File: src/rtl/spi_pkg.sv
// ----------------------------------------------------------------------------
// spi_pkg
// Shared definitions for the SPI receive deserializer:
//   spi_rx_state_t : receiver FSM states
//   spi_cnt_width  : bit-counter width able to hold the value data_width
// ----------------------------------------------------------------------------
package spi_pkg;

   typedef enum logic [1:0] {
      WAIT_IDLE = 2'd0,
      IDLE      = 2'd1,
      RECV      = 2'd2
   } spi_rx_state_t;

   function automatic int spi_cnt_width(input int data_width);
      return $clog2(data_width + 1);
   endfunction

endpackage

File: src/rtl/spi_rx_deser_if.sv
// ----------------------------------------------------------------------------
// spi_rx_deser_if
// Bundles the SPI lines and the received-word handshake of spi_rx_deser.
//   SCK, CS, MOSI         : serial lines from the SPI master (asynchronous)
//   rx_data, rx_valid     : received word and its valid flag
//   rx_ready              : consumer accepts on rx_valid && rx_ready
//   overrun, frame_err    : one-cycle error pulses
//   busy                  : receiver is inside a frame
// Modports: slave = deserializer side, master = line driver / consumer side.
// ----------------------------------------------------------------------------
interface spi_rx_deser_if #(
   parameter int P_DATA_WIDTH = 8
);
   logic                    SCK;
   logic                    CS;
   logic                    MOSI;
   logic [P_DATA_WIDTH-1:0] rx_data;
   logic                    rx_valid;
   logic                    rx_ready;
   logic                    overrun;
   logic                    frame_err;
   logic                    busy;

   modport slave (
      input  SCK, CS, MOSI, rx_ready,
      output rx_data, rx_valid, overrun, frame_err, busy
   );

   modport master (
      output SCK, CS, MOSI, rx_ready,
      input  rx_data, rx_valid, overrun, frame_err, busy
   );
endinterface

File: src/rtl/spi_sync.sv
// ----------------------------------------------------------------------------
// spi_sync
// Two-flop synchronizer with a parameterised reset value.
//   clk_i : destination clock
//   rst_i : asynchronous active-high reset
//   d_i   : asynchronous input
//   q_o   : synchronized output
// ----------------------------------------------------------------------------
module spi_sync #(
   parameter logic P_RST_VAL = 1'b0
) (
   input  logic clk_i,
   input  logic rst_i,
   input  logic d_i,
   output logic q_o
);
   logic meta_q;
   logic sync_q;

   always_ff @(posedge clk_i or posedge rst_i) begin
      if (rst_i) begin
         meta_q <= P_RST_VAL;
         sync_q <= P_RST_VAL;
      end else begin
         meta_q <= d_i;
         sync_q <= meta_q;
      end
   end

   assign q_o = sync_q;
endmodule

File: src/rtl/spi_rx_deser.sv
// ----------------------------------------------------------------------------
// spi_rx_deser
// SPI receive deserializer. Oversamples SCK/CS/MOSI in the clk_100 domain,
// assembles MSB-first words of P_DATA_WIDTH bits and offers them on a
// single-entry valid/ready register with overrun and framing-error pulses.
//   clk_100 : system clock
//   a_rst   : asynchronous active-high reset
//   bus     : spi_rx_deser_if slave (SCK, CS, MOSI in; rx_data, rx_valid,
//             overrun, frame_err, busy out; rx_ready in)
// ----------------------------------------------------------------------------
module spi_rx_deser
   import spi_pkg::*;
#(
   parameter int P_DATA_WIDTH = 8,
   parameter int P_CS_POLAR   = 1,
   parameter int P_CPOL       = 0
) (
   input  logic           clk_100,
   input  logic           a_rst,
   spi_rx_deser_if.slave  bus
);
   localparam int               CNT_W    = spi_cnt_width(P_DATA_WIDTH);
   localparam logic [CNT_W-1:0] CNT_FULL = CNT_W'(P_DATA_WIDTH);
   localparam logic             CS_ACT   = (P_CS_POLAR != 0);
   localparam logic             SCK_IDLE = (P_CPOL != 0);

   logic sck_s, cs_s, mosi_s;

   spi_sync #(.P_RST_VAL(SCK_IDLE)) u_sync_sck (
      .clk_i(clk_100), .rst_i(a_rst), .d_i(bus.SCK),  .q_o(sck_s)
   );
   spi_sync #(.P_RST_VAL(!CS_ACT))  u_sync_cs (
      .clk_i(clk_100), .rst_i(a_rst), .d_i(bus.CS),   .q_o(cs_s)
   );
   spi_sync #(.P_RST_VAL(1'b0))     u_sync_mosi (
      .clk_i(clk_100), .rst_i(a_rst), .d_i(bus.MOSI), .q_o(mosi_s)
   );

   spi_rx_state_t           state_q, state_d;
   logic                    sck_q, sck_d;
   logic [1:0]              settle_q, settle_d;
   logic [CNT_W-1:0]        cnt_q, cnt_d;
   logic [P_DATA_WIDTH-1:0] shift_q, shift_d;
   logic [P_DATA_WIDTH-1:0] rx_data_q, rx_data_d;
   logic                    rx_valid_q, rx_valid_d;
   logic                    overrun_q, overrun_d;
   logic                    frame_err_q, frame_err_d;
   logic                    busy_q, busy_d;

   logic cs_act, samp_edge, word_done;

   always_comb begin
      cs_act    = (cs_s == CS_ACT);
      samp_edge = (sck_s != sck_q) && (sck_s == !SCK_IDLE);
      word_done = (cnt_q == CNT_FULL);

      state_d     = state_q;
      sck_d       = sck_s;
      // The synchronizers still hold reset values for two cycles after
      // reset; CS is not trusted until they have been refilled.
      settle_d    = {settle_q[0], 1'b1};
      cnt_d       = cnt_q;
      shift_d     = shift_q;
      rx_data_d   = rx_data_q;
      rx_valid_d  = rx_valid_q;
      overrun_d   = 1'b0;
      busy_d      = (state_q == RECV);

      if (word_done) begin
         cnt_d = '0;
      end

      unique case (state_q)
         WAIT_IDLE: begin
            if (settle_q[1] && !cs_act) begin
               state_d = IDLE;
            end
         end
         IDLE: begin
            if (cs_act) begin
               state_d = RECV;
               cnt_d   = '0;
               shift_d = '0;
            end
         end
         RECV: begin
            // CS loss wins over a coincident sampling edge.
            if (!cs_act) begin
               state_d = IDLE;
            end else if (samp_edge) begin
               shift_d = {shift_q[P_DATA_WIDTH-2:0], mosi_s};
               cnt_d   = cnt_q + CNT_W'(1);
            end
         end
         default: begin
            state_d = WAIT_IDLE;
         end
      endcase

      // busy_q still reflects RECV for the cycle after leaving it, so this
      // fires once, together with busy falling.
      frame_err_d = busy_q && (state_q != RECV) && (cnt_q != '0) && !word_done;

      if (word_done) begin
         if (!rx_valid_q || bus.rx_ready) begin
            rx_data_d  = shift_q;
            rx_valid_d = 1'b1;
         end else begin
            overrun_d  = 1'b1;
         end
      end else if (rx_valid_q && bus.rx_ready) begin
         rx_valid_d = 1'b0;
      end
   end

   always_ff @(posedge clk_100 or posedge a_rst) begin
      if (a_rst) begin
         state_q     <= WAIT_IDLE;
         sck_q       <= SCK_IDLE;
         settle_q    <= '0;
         cnt_q       <= '0;
         shift_q     <= '0;
         rx_data_q   <= '0;
         rx_valid_q  <= 1'b0;
         overrun_q   <= 1'b0;
         frame_err_q <= 1'b0;
         busy_q      <= 1'b0;
      end else begin
         state_q     <= state_d;
         sck_q       <= sck_d;
         settle_q    <= settle_d;
         cnt_q       <= cnt_d;
         shift_q     <= shift_d;
         rx_data_q   <= rx_data_d;
         rx_valid_q  <= rx_valid_d;
         overrun_q   <= overrun_d;
         frame_err_q <= frame_err_d;
         busy_q      <= busy_d;
      end
   end

   assign bus.rx_data   = rx_data_q;
   assign bus.rx_valid  = rx_valid_q;
   assign bus.overrun   = overrun_q;
   assign bus.frame_err = frame_err_q;
   assign bus.busy      = busy_q;
endmodule

File: src/flat_wrapper.sv
// flat-port wrapper written by rule: the top's interface ports become plain ports
module spi_rx_deser_flat import spi_pkg::*;
#(
   parameter int P_DATA_WIDTH = 8,
   parameter int P_CS_POLAR   = 1,
   parameter int P_CPOL       = 0
)
  (clk_100, a_rst, bus_SCK, bus_CS, bus_MOSI, bus_rx_ready, bus_rx_data, bus_rx_valid, bus_overrun, bus_frame_err, bus_busy);
  spi_rx_deser_if #(.P_DATA_WIDTH(P_DATA_WIDTH)) bus_i ();
  input  logic clk_100;
  input  logic a_rst;
  input wire logic [$bits(bus_i.SCK)-1:0] bus_SCK;
  input wire logic [$bits(bus_i.CS)-1:0] bus_CS;
  input wire logic [$bits(bus_i.MOSI)-1:0] bus_MOSI;
  input wire logic [$bits(bus_i.rx_ready)-1:0] bus_rx_ready;
  output wire logic [$bits(bus_i.rx_data)-1:0] bus_rx_data;
  output wire logic [$bits(bus_i.rx_valid)-1:0] bus_rx_valid;
  output wire logic [$bits(bus_i.overrun)-1:0] bus_overrun;
  output wire logic [$bits(bus_i.frame_err)-1:0] bus_frame_err;
  output wire logic [$bits(bus_i.busy)-1:0] bus_busy;
  assign bus_i.SCK = bus_SCK;
  assign bus_i.CS = bus_CS;
  assign bus_i.MOSI = bus_MOSI;
  assign bus_i.rx_ready = bus_rx_ready;
  assign bus_rx_data = bus_i.rx_data;
  assign bus_rx_valid = bus_i.rx_valid;
  assign bus_overrun = bus_i.overrun;
  assign bus_frame_err = bus_i.frame_err;
  assign bus_busy = bus_i.busy;
  spi_rx_deser #(.P_DATA_WIDTH(P_DATA_WIDTH), .P_CS_POLAR(P_CS_POLAR), .P_CPOL(P_CPOL)) u_core (.clk_100(clk_100), .a_rst(a_rst), .bus(bus_i));
endmodule
File: config.mk
export PLATFORM = asap7
export DESIGN_NAME = spi_rx_deser_flat
export DESIGN_NICKNAME = d
export VERILOG_FILES = /design/src/rtl/spi_pkg.sv /design/src/rtl/spi_rx_deser_if.sv /design/src/rtl/spi_sync.sv /design/src/rtl/spi_rx_deser.sv /design/src/flat_wrapper.sv
export SDC_FILE = /design/constraint.sdc
export NUM_CORES = 1
export LEC_CHECK = 0
export BUFFER_PORTS_ARGS = -buffer_cell BUFx4_ASAP7_75t_R
export CORE_MARGIN = 1
export CORE_UTILIZATION = 30
export CORNER = BC
export CTS_CLUSTER_SIZE = 40
export DETAILED_ROUTE_END_ITERATION = 10
export GPL_TIMING_DRIVEN = 1
export SKIP_LAST_GASP = 1
export SYNTH_ARGS = -nofsm -noshare
export SYNTH_HDL_FRONTEND = slang
export SYNTH_SLANG_ARGS = --single-unit
File: constraint.sdc
# times in ps, capacitances in fF
create_clock -name clk_100 -period 340 [get_ports clk_100]
set_input_delay 0 -clock clk_100 [delete_from_list [all_inputs] [get_ports clk_100]]
set_output_delay 0 -clock clk_100 [all_outputs]
set_load 5 [all_outputs]
File: asap7_excerpts/config.mk
# Some lines of asap7/config.mk
# A value set with ?= is a default, which the design's own settings replace.
export DONT_USE_CELLS          = *x1p*_ASAP7* *xp*_ASAP7*
export DONT_USE_CELLS          += SDF* ICG*
export PLACE_DENSITY ?= 0.60
export MIN_ROUTING_LAYER       ?= M2
export MIN_CLK_ROUTING_LAYER   ?= M4
export MAX_ROUTING_LAYER       ?= M7
File: asap7_excerpts/tech.lef
# Some lines of asap7/lef/asap7_tech_1x_201209.lef
LAYER M2
  TYPE ROUTING ;
  DIRECTION HORIZONTAL ;
  WIDTH 0.018 ;
  PITCH 0.045 0.036 ;
END M2
LAYER M3
  TYPE ROUTING ;
  DIRECTION VERTICAL ;
  PITCH 0.036 ;
  WIDTH 0.018 ;
END M3
LAYER M4
  TYPE ROUTING ;
  DIRECTION HORIZONTAL ;
  PITCH 0.048 ;
  WIDTH 0.024 ;
END M4
LAYER M5
  TYPE ROUTING ;
  DIRECTION VERTICAL ;
  PITCH 0.048 ;
  WIDTH 0.024 ;
END M5
LAYER M6
  TYPE ROUTING ;
  DIRECTION HORIZONTAL ;
  PITCH 0.064 ;
  WIDTH 0.032 ;
END M6
LAYER M7
  TYPE ROUTING ;
  DIRECTION VERTICAL ;
  PITCH 0.064 ;
  WIDTH 0.032 ;
  TYPE ROUTING ;
  DIRECTION VERTICAL ;
END M7
# Some lines of asap7/lef/asap7sc7p5t_28_R_1x_220121a.lef
SITE asap7sc7p5t
  CLASS CORE ;
  SIZE 0.054 BY 0.270 ;
END asap7sc7p5t
File: asap7_excerpts/setRC.tcl
# Some lines of asap7/setRC.tcl
# kohm/um and fF/um, for estimates until the routed wires are extracted.
set_layer_rc -layer M2 -resistance 4.62311E-02 -capacitance 1.84542E-01
set_layer_rc -layer M3 -resistance 3.63251E-02 -capacitance 1.53955E-01
set_layer_rc -layer M4 -resistance 2.03083E-02 -capacitance 1.89434E-01
set_layer_rc -layer M5 -resistance 1.93005E-02 -capacitance 1.71593E-01
set_layer_rc -layer M6 -resistance 1.18619E-02 -capacitance 1.76146E-01
set_layer_rc -layer M7 -resistance 1.25311E-02 -capacitance 1.47030E-01
set_wire_rc -signal -resistance 3.23151E-02 -capacitance 1.73323E-01
set_wire_rc -clock -resistance 5.13971E-02 -capacitance 1.44549E-01
File: asap7_excerpts/cells.lib
/* Parts of the Liberty data used for synthesis and timing (excerpt, values as in the source).
   Cells: for some kinds of gate, the type with the most total area after synthesis of run 1. Some
   cells of the worst setup path after layout of run 1 are included. Delay tables are given for some
   arcs of that path. Units and nominal conditions, the same in each file, are given once.
   Everything else is left out. */
/* asap7/lib/NLDM/asap7sc7p5t_INVBUF_RVT_FF_nldm_220122.lib.gz */
library (asap7sc7p5t_INVBUF_RVT_FF_nldm_211120) {
  delay_model : table_lookup;
  capacitive_load_unit (1,ff);
  leakage_power_unit : "1pW";
  time_unit : "1ps";
  voltage_unit : "1V";
  nom_temperature : 0;
  nom_voltage : 0.77;
  operating_conditions (PVT_0P77V_0C) {
    process : 1;
    temperature : 0;
    voltage : 0.77;
  }
  lu_table_template (delay_template_7x7_x1) {
    variable_1 : input_net_transition;
    variable_2 : total_output_net_capacitance;
  }
  cell (INVx1_ASAP7_75t_R) {
    area : 0.04374;
    leakage_power () {
      value : 32.6162;
    }
    pin (Y) {
      direction : output;
      function : "!A";
      timing () {
        related_pin : "A";
        timing_sense : negative_unate;
        timing_type : combinational;
        cell_fall (delay_template_7x7_x1) {
          index_1 ("5, 10, 20, 40, 80, 160, 320");
          index_2 ("0.72, 1.44, 2.88, 5.76, 11.52, 23.04, 46.08");
          values ( \
            "4.69356, 6.37879, 9.72935, 16.3992, 29.7051, 56.2699, 109.458", \
            "5.91043, 7.93671, 11.3697, 17.9746, 31.2557, 57.8164, 110.967", \
            "7.4414, 10.1602, 14.3589, 21.2492, 34.4354, 61.0358, 114.182", \
            "9.35102, 13.0167, 18.6943, 27.2499, 40.9069, 67.4718, 120.526", \
            "11.6061, 16.525, 24.021, 35.6269, 53.035, 80.1167, 133.667", \
            "14.0438, 20.6049, 30.6629, 45.8437, 69.4384, 104.651, 159.314", \
            "15.9662, 24.7547, 38.2493, 58.9832, 90.5531, 137.12, 207.424" \
          );
        }
      }
    }
    pin (A) {
      direction : input;
      capacitance : 0.683716;
    }
  }
}
/* asap7/lib/NLDM/asap7sc7p5t_OA_RVT_FF_nldm_211120.lib.gz */
library (asap7sc7p5t_OA_RVT_FF_nldm_211120) {
  cell (OAI21x1_ASAP7_75t_R) {
    area : 0.11664;
    leakage_power () {
      value : 91.5746;
    }
    pin (Y) {
      direction : output;
      function : "(!A1 * !A2) + (!B)";
    }
    pin (A1) {
      direction : input;
      capacitance : 1.23921;
    }
    pin (A2) {
      direction : input;
      capacitance : 1.07892;
    }
    pin (B) {
      direction : input;
      capacitance : 1.37889;
    }
  }
}
/* asap7/lib/NLDM/asap7sc7p5t_SIMPLE_RVT_FF_nldm_211120.lib.gz */
library (asap7sc7p5t_SIMPLE_RVT_FF_nldm_250407) {
  lu_table_template (delay_template_7x7) {
    variable_1 : input_net_transition;
    variable_2 : total_output_net_capacitance;
  }
  cell (OR4x1_ASAP7_75t_R) {
    area : 0.10206;
    pin (Y) {
      direction : output;
      function : "(A) + (B) + (C) + (D)";
      timing () {
        related_pin : "C";
        timing_sense : positive_unate;
        timing_type : combinational;
        cell_fall (delay_template_7x7) {
          index_1 ("5, 10, 20, 40, 80, 160, 320");
          index_2 ("0.72, 1.44, 2.88, 5.76, 11.52, 23.04, 46.08");
          values ( \
            "25.011, 27.8934, 32.5978, 40.5182, 54.6336, 81.568, 134.871", \
            "25.9044, 28.7735, 33.4832, 41.4054, 55.5268, 82.4623, 135.765", \
            "27.6714, 30.5369, 35.2469, 43.1719, 57.2928, 84.2386, 137.544", \
            "30.6466, 33.6204, 38.3894, 46.3987, 60.5524, 87.5018, 140.802", \
            "35.292, 38.3431, 43.2666, 51.441, 65.8672, 92.9728, 146.29", \
            "43.4682, 46.7068, 51.8352, 60.2463, 74.8031, 102.075, 155.58", \
            "58.0273, 61.5575, 67.1063, 75.9418, 90.8791, 118.162, 171.656" \
          );
        }
      }
    }
    pin (A) {
      direction : input;
      capacitance : 0.65693;
    }
    pin (B) {
      direction : input;
      capacitance : 0.613645;
    }
    pin (C) {
      direction : input;
      capacitance : 0.612334;
    }
    pin (D) {
      direction : input;
      capacitance : 0.630443;
    }
  }
}
/* asap7/lib/NLDM/asap7sc7p5t_SEQ_RVT_FF_nldm_220123.lib */
library (asap7sc7p5t_SEQ_RVT_FF_nldm_220123) {
  cell (DFFASRHQNx1_ASAP7_75t_R) {
    area : 0.37908;
    leakage_power () {
      value : 190.671;
    }
    pin (QN) {
      direction : output;
      function : "IQN";
    }
    pin (CLK) {
      direction : input;
      capacitance : 0.503152;
    }
    pin (D) {
      direction : input;
      capacitance : 0.623429;
    }
    pin (RESETN) {
      direction : input;
      capacitance : 0.802909;
    }
    pin (SETN) {
      direction : input;
      capacitance : 1.16446;
    }
    ff (IQN,IQNN) {
      clear : "!SETN";
      clocked_on : "CLK";
      next_state : "!D";
      preset : "!RESETN";
    }
  }
}
Yosys cells after proc, flatten, opt, wreduce, memory -nomap -nowiden
Index checks and enable logic that the tools add are counted.
- output and inout bits: 12
- word-level logic and storage cells: 64
- bits of input ports: 6
- register bits after elaboration: 35
- add/sub/neg operators: 1
- reductions and logical operators: 18
- muxes and demuxes: 18
- equality and inequality tests: 11
- operator list (cell ; number):
    8-bit 2-to-1 mux ; 3
    4-bit 2-to-1 mux ; 4
    8-bit case mux with 2 select lines ; 1
    2-bit != test (second input constant) ; 6
    4-bit case mux with 2 select lines ; 1
    1-bit logical AND ; 6
    2-bit 2-to-1 mux ; 3
    2-bit case mux with 3 select lines ; 1
    1-bit 2-to-1 mux ; 5
    4-bit by 1-bit adder with 4-bit output (second input constant) ; 1
    4-bit equality test (second input constant) ; 1
    2-bit AND reduction ; 2
    4-bit AND reduction ; 1
    2-bit nonzero test ; 2
    4-bit nonzero test ; 1
    1-bit logical NOT ; 3
    3-bit AND reduction ; 1
    2-bit by 1-bit equality test with 1-bit output (second input constant) ; 1
    2-bit equality test (second input constant) ; 1
    2-bit logical NOT ; 1
    2-bit by 1-bit != test with 1-bit output (second input constant) ; 1
    1-bit logical OR ; 1
    1-bit != test ; 1

Longest topological paths before layout
Gate-level depths: netlist of run 1.
- word-level depth: 5
- gate-level depth with buffers: 6
- mapped depth without buffers: 5

Modules after synthesis
From an unflattened synthesis of run 1, not the netlist that was laid out.
- cell total of the unflattened synthesis: 143
- area total of the unflattened synthesis: 22.424 um^2
- modules (own cells, without submodules) (module ; area an instance (um^2) ; instances ; cells each):
    spi_rx_deser ; 19.362 ; 1 ; 125
    spi_sync ; 1.021 ; 3 ; 6

Least setup slack after synthesis of run 1
OpenSTA, ideal clock, no wires.
- path type: flip-flop to flip-flop
- start point: reg u_core.cnt_q[0]
- end point: reg u_core.rx_data_q[4] (netlist: u_core.bus.rx_data[4])
- stages on the path, launching flop included: 7
- setup slack: 168.9 ps
- required time: 325.3 ps
- setup time: 14.7 ps
- arrival time: 156.4 ps
- buffers on the path: 2
- cells stage by stage: DFFASRHQNx1 -> AND3x2 -> OA211x2 -> BUFx6f -> BUFx12f -> NAND2x1 -> OA21x2
- longest elaborated chain between the ends: 2
- ends and longest elaborated chain (element ; RTL line ; source):
    start: declaration ; spi_rx_deser.sv:42 ; logic [CNT_W-1:0] cnt_q, cnt_d;
    start signal: assignment ; spi_rx_deser.sv:132 ; cnt_q <= cnt_d;
    4-bit equality test ; spi_rx_deser.sv:55 ; word_done = (cnt_q == CNT_FULL);
    2-bit AND reduction (no line) ; n/a ;
    end signal: assignment ; spi_rx_deser.sv:134 ; rx_data_q <= rx_data_d;
    end: declaration ; spi_rx_deser.sv:44 ; logic [P_DATA_WIDTH-1:0] rx_data_q, rx_data_d;
Every way passes these cells.
A chain may end at the register's enable or synchronous reset.

Worst setup path in the final report of run 1
- start point: reg u_core.state_q[0]
- end point: reg u_core.shift_q[7]
- longest elaborated chain between the ends: 3
- ends and longest elaborated chain (element ; RTL line ; source):
    start: declaration ; spi_rx_deser.sv:39 ; spi_rx_state_t state_q, state_d;
    start signal: assignment ; spi_rx_deser.sv:129 ; state_q <= state_d;
    2-bit equality test / 2-bit by 1-bit equality test with 1-bit output (equally long branches) ; spi_rx_deser.sv:73 ; unique case (state_q)
    2-bit != test (no line) / 2-bit nonzero test (equally long branches) ; n/a ;
    4-bit AND reduction (no line) ; n/a ;
    end signal: assignment ; spi_rx_deser.sv:133 ; shift_q <= shift_d;
    end: declaration ; spi_rx_deser.sv:43 ; logic [P_DATA_WIDTH-1:0] shift_q, shift_d;
Several ways; a longest one is shown, not always the timed one.

Cells and area after synthesis of run 1, for the excerpt's cell types
- cells by type (cell ; number ; area (um^2)):
    DFFASRHQNx1 ; 35 ; 13.268
    INVx1 ; 30 ; 1.312
    OAI21x1 ; 9 ; 1.050
    OR4x1 ; 4 ; 0.408
    other types (22) ; 63 ; 6.444
    total ; 141 ; 22.482

Cell delays on the worst setup path of the routed design of run 1
With extracted wires. A load is pins plus wire; the timer also models wire resistance, so a delay can differ from the table's value at that load.
- path type: flip-flop to flip-flop
- clock arrival at the launching flip-flop: 35.9 ps
- arcs (cell ; timing arc ; edges ; wire delay to the input (ps) ; input slew (ps) ; load (fF) ; cell delay (ps)):
    DFFASRHQNx1 ; CLK to QN ; rise to rise ; 0.0 ; 21.2 ; 4.24 ; 55.1
    INVx1 ; A to Y ; rise to fall ; 0.5 ; 36.6 ; 9.06 ; 33.1
    OR4x1 ; C to Y ; fall to fall ; 0.8 ; 53.0 ; 3.52 ; 41.6
    AOI21x1 ; A1 to Y ; fall to rise ; 0.3 ; 25.9 ; 10.80 ; 37.4
    OAI21x1 ; A2 to Y ; rise to fall ; 0.9 ; 82.0 ; 0.77 ; 12.5
- arrival time: 218.2 ps
- required time: 371.1 ps
- setup slack: 152.9 ps

==> results of run 1 <==
## routing by layer
metal	vias to the layer above	track usage (%)
M1	563	-
M2	816	7.83
M3	51	7.64
M4	9	1.91
M5	0	1.35
M6	0	0
M7	-	0
## cells in the mapped netlist (3+ instances only)
cell type	number
NOR2x1	3
OR3x1	4
NAND2x1	11
BUFx2	4
INVx1	30
OAI21x1	9
DFFASRHQNx1	35
OR5x1	9
OR4x1	4
OA21x2	8
AO21x1	5
AO22x1	3
## layout make-up
class | count | area [µm²]
Fill cell | 344 | 43.3
Sequential cell | 35 | 13.3
Multi-Input combinational cell | 68 | 7.07
Timing Repair Buffer | 31 | 2.76
Tap cell | 62 | 1.81
Tie cell | 36 | 1.57
Inverter | 30 | 1.31
Clock buffer | 8 | 0.744
## flip-flops by register name, summed over array words and instances, names as in the netlist
| register | count |
|---|---|
| u_core.sck_q | 1 |
| u_core.bus.busy | 1 |
| u_core.u_sync_cs.meta_q | 1 |
| u_core.u_sync_sck.q_o | 1 |
| u_core.u_sync_sck.meta_q | 1 |
| u_core.shift_q | 8 |
| u_core.bus.overrun | 1 |
| u_core.settle_q | 2 |
| u_core.bus.rx_valid | 1 |
| u_core.cnt_q | 4 |
| u_core.u_sync_mosi.q_o | 1 |
| u_core.bus.frame_err | 1 |
| u_core.state_q | 2 |
| u_core.u_sync_mosi.meta_q | 1 |
| u_core.bus.rx_data | 8 |
| u_core.u_sync_cs.q_o | 1 |
## timing repair
| item | CTS | global route |
|---|---|---|
| setup buffers | 0 | 0 |
| hold buffers | 14 | 0 |
| endpoints found under the hold margin | 5 | 0 |
| gates resized for setup | 0 | 0 |
## stage by stage
stage	total power, mW	hold WS [ps]	worst slack (ps)
final	0.401	4.68	153
after global routing	0.416	4.15	147
after CTS	0.405	3.68	154
after detailed placement	0.306	6.28	157
after global placement	0.306	6.23	158
after floorplan	0.268	-9.97	169
## placed cells by master, fill, tap and decap left out
| cell | netlist | final |
|---|---|---|
| AOI21x1 | 1 | 1 |
| OA21x2 | 8 | 8 |
| AND3x2 | 1 | 1 |
| BUFx4 | 0 | 17 |
| AO22x1 | 3 | 3 |
| TIEHIx1 | 1 | 36 |
| BUFx2 | 4 | 21 |
| NAND2x1 | 11 | 11 |
| AO21x1 | 5 | 5 |
| OR5x1 | 9 | 9 |
| AND3x1 | 2 | 2 |
| OR3x1 | 4 | 4 |
| AND2x2 | 1 | 1 |
| BUFx12 | 0 | 1 |
| AND5x1 | 1 | 1 |
| XNOR2x2 | 1 | 1 |
| OR4x1 | 4 | 4 |
| OR2x2 | 1 | 1 |
| DFFASRHQNx1 | 35 | 35 |
| INVx1 | 30 | 30 |
| OAI22x1 | 1 | 1 |
| NOR2x1 | 3 | 3 |
| OA211x2 | 2 | 2 |
| AO32x1 | 1 | 1 |
| OAI21x1 | 9 | 9 |
## power by group through the flow
stage	registers (mW)	logic (mW)	clock network (mW)
2_1_floorplan	0.164	0.104	0
3_3_place_gp	0.168	0.137	0
3_5_place_dp	0.169	0.137	0
4_1_cts	0.165	0.141	0.0993
5_1_grt	0.166	0.146	0.103
6_report	0.165	0.140	0.0965
## final timing paths
kind	slack, ps	from	endpoint
setup / recovery	153	u_core.state_q[0]$_DFFE_PP0P_	u_core.shift_q[7]$_DFFE_PP0P_
hold / removal	5	bus_rx_ready	u_core.bus.overrun$_DFF_PP0_
setup reg to reg	153	u_core.state_q[0]$_DFFE_PP0P_	u_core.shift_q[7]$_DFFE_PP0P_
hold reg to reg	31	u_core.settle_q[0]$_DFF_PP0_	u_core.settle_q[1]$_DFF_PP0_
max in group asynchronous	286	a_rst	u_core.bus.rx_data[6]$_DFFE_PP0P_
min in group asynchronous	20	a_rst	u_core.u_sync_mosi.meta_q$_DFF_PP0_
## cells by family after synthesis
kind of cell / Yosys count / synth area share, %
AO/OA/AOI/OAI: 30 / 14.7
XOR/XNOR: 1 / 0.713
buffers and inverters: 37 / 9.34
flip-flops: 35 / 59.0
other: 1 / 0.195
AND/OR/NAND/NOR: 37 / 16.0
## worst max-delay path, delay by kind of cell, from the launching register on
| family | cells | cell delay (ps) |
|---|---|---|
| buffers and inverters | 1 | 33 |
| AOI/OAI and AO/OA | 2 | 50 |
| DFF | 1 | 55 |
| and+or+nand+nor | 1 | 42 |
==> metrics.md, run 1 <==
| Metric | Value |
|---|---|
| P per Cell Area | `approximately 14000 nW/µm²` |
| Final min period | `between 150 and 200 ps` |
| Slew Limit Fails | `0` |
| WL M2 | `about 130 µm` |
| Worst Reg-to-Reg Cells | `4` |
| Largest area contributor in the netlist | `DFFASRHQNx1` |
| Finished Layout Cells | `270` |
| Area Growth Syn to Fin | `26.9%` |
| # rows | `31` |
| Hold WC Path Type | `primary input to flip-flop` |
| Hold depth | `5` |
| Cell leakage power | `between 10 and 15 nW` |
| # IOs | `18` |
| Tcrit/Tclk final | `55.0%` |
| Setup total negative slack | `0 ps` |
| Crit path DAT | `218 ps` |
| Clock root cell | `BUFx2` |
| Largest net degree at the start of global routing | `36` |
| RSZ-0062 raised after global routing | `no` |
| Detailed Place HPWL | `225 µm` |
| Clk pin slew, worst setup/hold paths | `22 ps` |
| Max-Cap Viols | `0` |
| Critical-path maximum fanout | `13` |
| Worst VDD drop | `0.00280 V` |
| Worst-path cell with the longest stage delay | `DFFASRHQNx1` |
| Total CTS buffers | `5` |
| Final setup fails | `0` |
| Worst-skew pair later-pin latency | `37 ps` |
| Syn avg cell area | `0.159 µm²` |
| DRC viols | `0` |
| Status | `completed` |
| Worst EP required | `371 ps` |
| Sw power | `0.141 mW` |
| P_int | `0.260 mW` |
| Area share of the largest cell type after synthesis | `roughly 59%` |
| Synth warn | `1` |
| Sequential share of power | `41.1%` |
| Via count | `1439` |
| Antenna diodes | `0` |
| ANT nets after route | `0` |
| Ys flop type | `DFFASRHQNx1` |
| Initial Util | `31.3%` |
| Placed Cells | `248` |
| Clk pwr share | `approximately a quarter` |
| Layout Nets | `between 200 and 250` |
| Initial drt markers | `36` |
| Slew margin rel. | `33.2%` |
| CTS sink cnt | `35` |
| Critical path class | `flip-flop to flip-flop` |
| Die width | `10.7 µm` |
| Routed length on M3 | `162 µm` |
| Final Skew | `3.05 ps` |
| Asr flop ratio synth | `100%` |
| M4 wire length | `approximately 23 µm` |
| Vias in the first global route | `approximately 1300` |
| Routed wire length | `around 330 µm` |
| Global-route wire length before repair | `548 µm` |
| Crit path largest cell delay | `55 ps` |
| Fin. Hold Viols | `0` |
| Total global routing overflow | `0` |
| Share of cells above drive strength 1 | `25.5%` |
| Design Area, Final | `28.5 µm²` |
| Synth cell types | `26` |
| Post-DP Area | `26.8 µm²` |
| DR top layer | `M5` |
| Crit path launch type | `flip-flop` |
| RePlAce Congestion | `0.504` |
| Setup crit end kind | `flip-flop` |
| Global Route Usage Sum | `under 10%` |
| TritonCTS clock tree | `built` |
| Vias/cell | `5.33` |
| Fmax | `5340 MHz` |
| # H-tree levels | `2` |
| Die height | `10.7 µm` |
| Routed length per placed instance | `1.21 µm` |
| Worst path cell trace | `INVx1 > OR4x1 > AOI21x1 > OAI21x1` |
| Synth Cell Area | `22.5 µm²` |
| Switching Fraction | `35.2%` |
| Drt first pass iters | `3` |
| Comb power frac | `34.8%` |
| Synth area leaders | `DFFASRHQNx1, INVx1, OAI21x1` |
| Port Buffer Count | `17` |
| Least-Margin Pin Slew | `around 210 ps` |
| Final core utilization | `between 30% and 40%` |
| Seq/Total Area, Yosys | `roughly three fifths` |
| Buffer levels on the longest clock path | `2` |
| Die area | `114 µm²` |
| Syn Inst Count | `141` |
| Core area | `71.9 µm²` |
| #FFs+latches synth | `35` |
No activity file was read; power rests on OpenSTA's default activity.
==> run 2: changes to the inputs <==
ABC_AREA = 1   (was unset)
clock period = 165 ps   (was 340 ps; I/O delays follow)
==> metrics.md, run 2 <==
| Metric | Value |
|---|---|
| Asr flop ratio synth | `100% (unchanged)` |
| Crit path launch type | `flip-flop` |
| Drt first pass iters | `3 (unchanged)` |
| Via count | `1536 (+6.7%)` |
| Commonest cells after routing, fill and taps aside | `TIEHIx1, DFFASRHQNx1, INVx1, OAI21x1, BUFx2` |
| ANT nets after route | `0 (unchanged)` |
| Post-CTS Resized | `0 (unchanged)` |
| Global-route wire length before repair | `646 µm (+18%)` |
| Hold WC Path Type | `primary input to async pin` |
| Reg area | `13.3 µm² (unchanged)` |
| # rows | `33 (+6.5%)` |
| Total CTS buffers | `5 (unchanged)` |
| Synth warn | `1 (unchanged)` |
| Clock root cell | `BUFx2` |
| Syn Inst Count | `157 (+11%)` |
| Routed length per placed instance | `1.24 µm (+2.7%)` |
| Final core utilization | `40.4% (+0.67 points)` |
| Finished Layout Cells | `304 (+13%)` |
| Buffer levels on the longest clock path | `2 (unchanged)` |
| Hold WS | `-0.261 ps (-4.94 ps)` |
| Final Skew | `3.55 ps (+0.500 ps)` |
| Total global routing overflow | `0 (unchanged)` |
| #FFs+latches synth | `35 (unchanged)` |
| Die width | `11.1 µm (+4.1%)` |
| Top-count cell post-synth | `DFFASRHQNx1` |
| P per Cell Area | `24400 nW/µm² (+74%)` |
| Synth cell types | `23 (-12%)` |
| Core area | `80.4 µm² (+12%)` |
| Share of cells above drive strength 1 | `29.8% (+4.4 points)` |
| Violated checks | `negative hold slack` |
| Worst-skew pair later-pin latency | `39 ps (about the same)` |
| Largest net degree at the start of global routing | `36 (unchanged)` |
| Worst path cell trace | `NAND2x2 > INVx5 > OAI21x1 > BUFx6f > OAI21x1 > NAND2x2` |
| Family with the most delay on the worst path | `flip-flops` |
| Area Growth Syn to Fin | `30.7%` |
| Port Buffer Count | `17 (unchanged)` |
| Global Route Usage Sum | `4.12% (+0.30 points)` |
| RePlAce Congestion | `0.510 (+1.2%)` |
| Fin. Hold Viols | `1 (+1)` |
| Die area | `123 µm² (+8.4%)` |
| Max-Cap Viols | `0 (unchanged)` |
| Ys flop type | `DFFASRHQNx1` |
| Worst-path cell with the longest stage delay | `DFFASRHQNx1` |
| Synth area leaders | `DFFASRHQNx1, OAI21x1, NAND3x1` |
| # IOs | `18 (unchanged)` |
| Layout Nets | `243 (+14%)` |
| Largest area contributor in the netlist | `DFFASRHQNx1` |
| Worst VDD drop | `0.00615 V (+120%)` |
| Placed Cells | `279 (+13%)` |
| Antenna diodes | `0 (unchanged)` |
| Syn avg cell area | `0.158 µm² (-0.87%)` |
| # H-tree levels | `2 (unchanged)` |
| Synth Cell Area | `24.8 µm² (+10%)` |
| Overall Power | `0.793 mW (+98%)` |
| TritonCTS clock tree | `built` |
| Critical path class | `flip-flop to flip-flop` |
| Crit path largest cell delay | `57 ps (+2 ps)` |
| Slew Limit Fails | `0 (unchanged)` |
| Tcrit/Tclk final | `95.9% (+41 points)` |
| Buf+Inv Stages, Crit Path | `2 (+1)` |
| Fmax | `6320 MHz (+18%)` |
| Vias/cell | `5.05 (-5.2%)` |
| Vias in the first global route | `1467 (+17%)` |
| Multi-input gate area | `9.26 µm² (+31%)` |
| Initial drt markers | `39 (+8.3%)` |
| Worst EP required | `191 ps (-180 ps)` |
| Setup crit end kind | `flip-flop` |
| Detailed Place HPWL | `262 µm (+17%)` |
| Fillers | `429 (+25%)` |
| Status | `finished with violations` |
| Area share of the largest cell type after synthesis | `53.5% (-5.5 points)` |
| Clk pin slew, worst setup/hold paths | `26 ps (+4 ps)` |
| RSZ-0062 raised after global routing | `yes` |
| Final setup fails | `0 (unchanged)` |
| CTS sink cnt | `35 (unchanged)` |
| Cell leakage power | `14.8 nW (+28%)` |
| Seq/Total Area, Yosys | `53.5% (-5.5 points)` |
| Final min period | `158 ps (-28.8 ps)` |
| DRC viols | `0 (unchanged)` |
| Initial Util | `30.9% (-0.40 points)` |
| Die height | `11.1 µm (+4.1%)` |
| Routed wire length | `378 µm (+16%)` |
| Least-Margin Pin Slew | `77.8 ps (-136 ps)` |
| Commonest cells in the netlist | `DFFASRHQNx1, INVx1, OAI21x1` |
| Critical-path maximum fanout | `12 (-1)` |
| Slew margin rel. | `75.7% (+42 points)` |
| Crit path DAT | `184 ps (-34 ps)` |
| Most common cell after layout, fill and taps aside | `TIEHIx1` |
[run 2: cell families (layout without fill, tap and decap cells)]
| family | Yosys count | count (layout) | share of synthesized area, % |
|---|---|---|---|
| simple gates | 46 | 46 | 22.6 |
| buf+inv | 43 | 89 | 9.05 |
| flops | 35 | 35 | 53.5 |
| compound gates | 32 | 32 | 14.7 |
| other cells | 1 | 36 | 0.176 |
[run 2: power by group]
group          internal [mW]  switching [mW]  total, mW
Combinational          0.107           0.146      0.253
Sequential             0.296          0.0359      0.332
Clock                 0.0899           0.118      0.208
Total                  0.492           0.300      0.793
[run 2: per-stage QoR]
step | setup slack [ps] | instance area [µm²] | TNS (ps)
2_1_floorplan | 10.8 | 26.3 | 0
3_3_place_gp | 11.7 | 30.4 | 0
3_5_place_dp | 11.6 | 30.4 | 0
4_1_cts | 5.49 | 32.3 | 0
5_1_grt | -1.47 | 32.4 | -5.19
6_report | 6.72 | 32.4 | 0
[run 2: routing by layer]
| layer | track usage, % | up-vias | wire [µm] |
|---|---|---|---|
| M1 | - | 613 | - |
| M2 | 8.77 | 864 | 152 |
| M3 | 8.20 | 48 | 193 |
| M4 | 1.84 | 11 | 24 |
| M5 | 1.30 | 0 | 8 |
| M6 | 0 | 0 | 0 |
| M7 | 0 | - | 0 |
[run 2: final cells by class]
class	instances	share of cell area, %
Sequential cell	35	40.9
Inverter	38	5.53
Timing Repair Buffer	43	11.9
Clock inverter	2	0.539
Clock buffer	6	1.84
Tie cell	36	4.85
Multi-Input combinational cell	78	28.5
Tap cell	66	5.93
[run 2: timing repair]
action	4_1_cts	5_1_grt
setup endpoints to repair	0	8
endpoints found under the hold margin	40	0
setup buffers	0	2
hold buffers	15	0
[run 2: worst paths after layout]
path	start	end	slack, ps	depth (start not counted)
min	a_rst	u_core.shift_q[3]$_DFFE_PP0P_	-0.3	4
min in group clk_100	bus_rx_ready	u_core.bus.overrun$_DFF_PP0_	7	5
max reg2reg	u_core.state_q[0]$_DFFE_PP0P_	u_core.shift_q[6]$_DFFE_PP0P_	7	6
min reg2reg	u_core.u_sync_sck.meta_q$_DFF_PP0_	u_core.u_sync_sck.q_o$_DFF_PP0_	31	1
max in group asynchronous	a_rst	u_core.cnt_q[1]$_DFF_PP0_	144	4
max	u_core.state_q[0]$_DFFE_PP0P_	u_core.shift_q[6]$_DFFE_PP0P_	7	6
[run 2: worst register-to-register path, stage delays in order, from the launching register on]
cell	delay [ps]
DFFASRHQNx1	57
NAND2x2	27
INVx5	7
OAI21x1	10
BUFx6f	21
OAI21x1	14
NAND2x2	9
==> run 3: changes to the inputs <==
CELL_PAD_IN_SITES_DETAIL_PLACEMENT = 1   (was unset)
CELL_PAD_IN_SITES_GLOBAL_PLACEMENT = 2   (was unset)
CTS_BUF_LIST = BUFx4_ASAP7_75t_R BUFx8_ASAP7_75t_R   (was unset)
PLACE_DENSITY_LB_ADDON = 0.1   (was unset)
==> metrics.md, run 3 (synthesized netlist as in run 2, its figures left out) <==
| Metric | Value |
|---|---|
| Vias/cell | `5.02 (-0.65%)` |
| RSZ-0062 raised after global routing | `no` |
| Setup total negative slack | `0 ps (unchanged)` |
| Clock root cell | `BUFx4` |
| P per Cell Area | `24300 nW/µm² (-0.73%)` |
| Fmax | `6480 MHz (+2.6%)` |
| TritonCTS clock tree | `built` |
| Crit path DAT | `183 ps (about the same)` |
| Worst r2r src | `u_core.state_q[0]$_DFFE_PP0P_` |
| RePlAce Congestion | `0.531 (+4.0%)` |
| Vias in the first global route | `1600 (+9.1%)` |
| Post-CTS Resized | `0 (unchanged)` |
| Total CTS buffers | `5 (unchanged)` |
| Worst-path cell with the longest stage delay | `DFFASRHQNx1` |
| Multi-input gate area | `9.26 µm² (unchanged)` |
| Buf+Inv Stages, Crit Path | `2 (unchanged)` |
| Cell leakage power | `14.7 nW (-0.75%)` |
| Worst Reg-to-Reg Cells | `6 (unchanged)` |
| Initial Util | `30.9% (unchanged)` |
| Crit path largest cell delay | `54 ps (-4 ps)` |
| Core area | `80.4 µm² (unchanged)` |
| Fin. Hold Viols | `3 (+2)` |
| Fillers | `501 (+17%)` |
| Overall Power | `0.784 mW (-1.1%)` |
| Share of cells above drive strength 1 | `29.5% (-0.30 points)` |
| Worst-skew pair later-pin latency | `42 ps (+3 ps)` |
| # IOs | `18 (unchanged)` |
| Crit path launch type | `flip-flop` |
| ANT nets after route | `0 (unchanged)` |
| Slew Limit Fails | `0 (unchanged)` |
| Final min period | `154 ps (-4.06 ps)` |
| Worst EP required | `194 ps (+3 ps)` |
| Violated checks | `negative hold slack` |
| Detailed Place HPWL | `305 µm (+16%)` |
| Worst path cell trace | `NAND2x2 > INVx5 > OAI21x1 > BUFx6f > OAI21x1 > NAND2x2` |
| Routed length per placed instance | `1.36 µm (+9.4%)` |
| Final setup fails | `0 (unchanged)` |
| Hold WC Path Type | `primary input to async pin` |
| Tcrit/Tclk final | `93.5% (-2.5 points)` |
| Worst VDD drop | `0.00474 V (-23%)` |
| Layout Nets | `242 (-0.41%)` |
| Die height | `11.1 µm (unchanged)` |
| Area Growth Syn to Fin | `30.3%` |
| Global-route wire length before repair | `721 µm (+12%)` |
| Setup crit end kind | `flip-flop` |
| Reg area | `13.3 µm² (unchanged)` |
| Family with the most delay on the worst path | `flip-flops` |
| Antenna diodes | `0 (unchanged)` |
| Global Route Usage Sum | `4.63% (+0.51 points)` |
| Hold WS | `-0.131 ps (+0.130 ps)` |
| Max-Cap Viols | `0 (unchanged)` |
| Port Buffer Count | `17 (unchanged)` |
| Reg2reg setup slack | `11 ps (+4 ps)` |
| Critical-path maximum fanout | `12 (unchanged)` |
| Largest net degree at the start of global routing | `36 (unchanged)` |
| Least-Margin Pin Slew | `77.2 ps (-0.585 ps)` |
| DRC viols | `0 (unchanged)` |
| Via count | `1521 (-0.98%)` |
| Initial drt markers | `30 (-23%)` |
| Total global routing overflow | `0 (unchanged)` |
| # rows | `33 (unchanged)` |
| Drt first pass iters | `3 (unchanged)` |
| Routed wire length | `412 µm (+9.0%)` |
| Reg-to-Reg End | `u_core.shift_q[7]$_DFFE_PP0P_` |
| # H-tree levels | `2 (unchanged)` |
| Final Skew | `2.15 ps (-1.40 ps)` |
| Die area | `123 µm² (unchanged)` |
| Clk pin slew, worst setup/hold paths | `17 ps (-9 ps)` |
| CTS sink cnt | `35 (unchanged)` |
| Most common cell after layout, fill and taps aside | `TIEHIx1` |
| Commonest cells after routing, fill and taps aside | `TIEHIx1, DFFASRHQNx1, INVx1, OAI21x1, BUFx4` |
| Buffer levels on the longest clock path | `2 (unchanged)` |
| Slew margin rel. | `75.9% (+0.18 points)` |
| Die width | `11.1 µm (unchanged)` |
| Critical path class | `flip-flop to flip-flop` |
| Status | `finished with violations` |
==> run 3: cell types whose count changed in the layout (fill, tap and decap cells not counted) <==
cell    before  now
INVx5        1    2
BUFx12       1    0
BUFx3       10    9
BUFx2       20   15
INVx4        2    0
INVx3        1    2
BUFx4       17   22
INVx2        3    4
==> run 3: how the worst max path moves through the flow <==
stage	slack, ps	cells past startpoint	from	endpoint
detailed placement	14	6	u_core.state_q[0]$_DFFE_PP0P_	u_core.shift_q[7]$_DFFE_PP0P_
finish	11	6	u_core.state_q[0]$_DFFE_PP0P_	u_core.shift_q[7]$_DFFE_PP0P_
global placement	18	5	u_core.cnt_q[0]$_DFF_PP0_	u_core.bus.rx_data[6]$_DFFE_PP0P_
global route	7	6	u_core.state_q[0]$_DFFE_PP0P_	u_core.shift_q[7]$_DFFE_PP0P_
floorplan	11	6	u_core.state_q[0]$_DFFE_PP0P_	u_core.shift_q[1]$_DFFE_PP0P_
CTS	12	6	u_core.state_q[0]$_DFFE_PP0P_	u_core.shift_q[7]$_DFFE_PP0P_
==> run 3: cell type report <==
class                   instances  share of cell area [%]
flip-flops and latches         35                    41.0
clock inverters                 3                   0.722
multi-input cells              78                    28.6
repair buffers                 42                    11.6
inverters                      38                    5.55
clock buffers                   5                    1.58
well taps                      66                    5.95
tie cells                      36                    4.87
==> run 3: what timing repair did <==
item / 4_1_cts / 5_1_grt
endpoints found under the hold margin: 40 / 0
hold buffers: 15 / 0
setup buffers: 0 / 0
==> run 3: metrics by stage <==
step           std cells  cell area (µm²)  setup WS [ps]  hold slack [ps]  util, %
6_report             303             32.3           10.8           -0.131     40.2
5_1_grt              303             32.3           7.29             2.13     40.2
4_1_cts              303             32.3           12.1             1.20     40.2
3_5_place_dp         280             30.5           14.2             6.34     37.9
3_3_place_gp         280             30.5           18.1             6.31     37.9
2_1_floorplan        192             26.3           10.8            -9.97        -
==> run 3: metal layers <==
| metal | global-route usage (%) | wire length, µm | up-vias |
|---|---|---|---|
| M6 | 0 | 0 | 0 |
| M7 | 0 | 0 | - |
| M2 | 9.38 | 159 | 856 |
| M5 | 1.60 | 11 | 0 |
| M1 | - | - | 611 |
| M3 | 9.76 | 220 | 40 |
| M4 | 1.77 | 21 | 14 |
==> run 3: report_power, final <==
| part | leakage [nW] | switching, mW | internal (mW) |
|---|---|---|---|
| clock | 0.544 | 0.120 | 0.0828 |
| sequential | 3.87 | 0.0350 | 0.297 |
| combinational | 10.3 | 0.146 | 0.104 |
| total | 14.7 | 0.300 | 0.484 |
==> run 3: worst register-to-register path, delay by kind of cell, from the launching register on <==
family                 cells  stage delay (ps)
AOI/OAI and AO/OA          2               27
buffers and inverters      2               27
DFF                        1               54
and+or+nand+nor            2               34
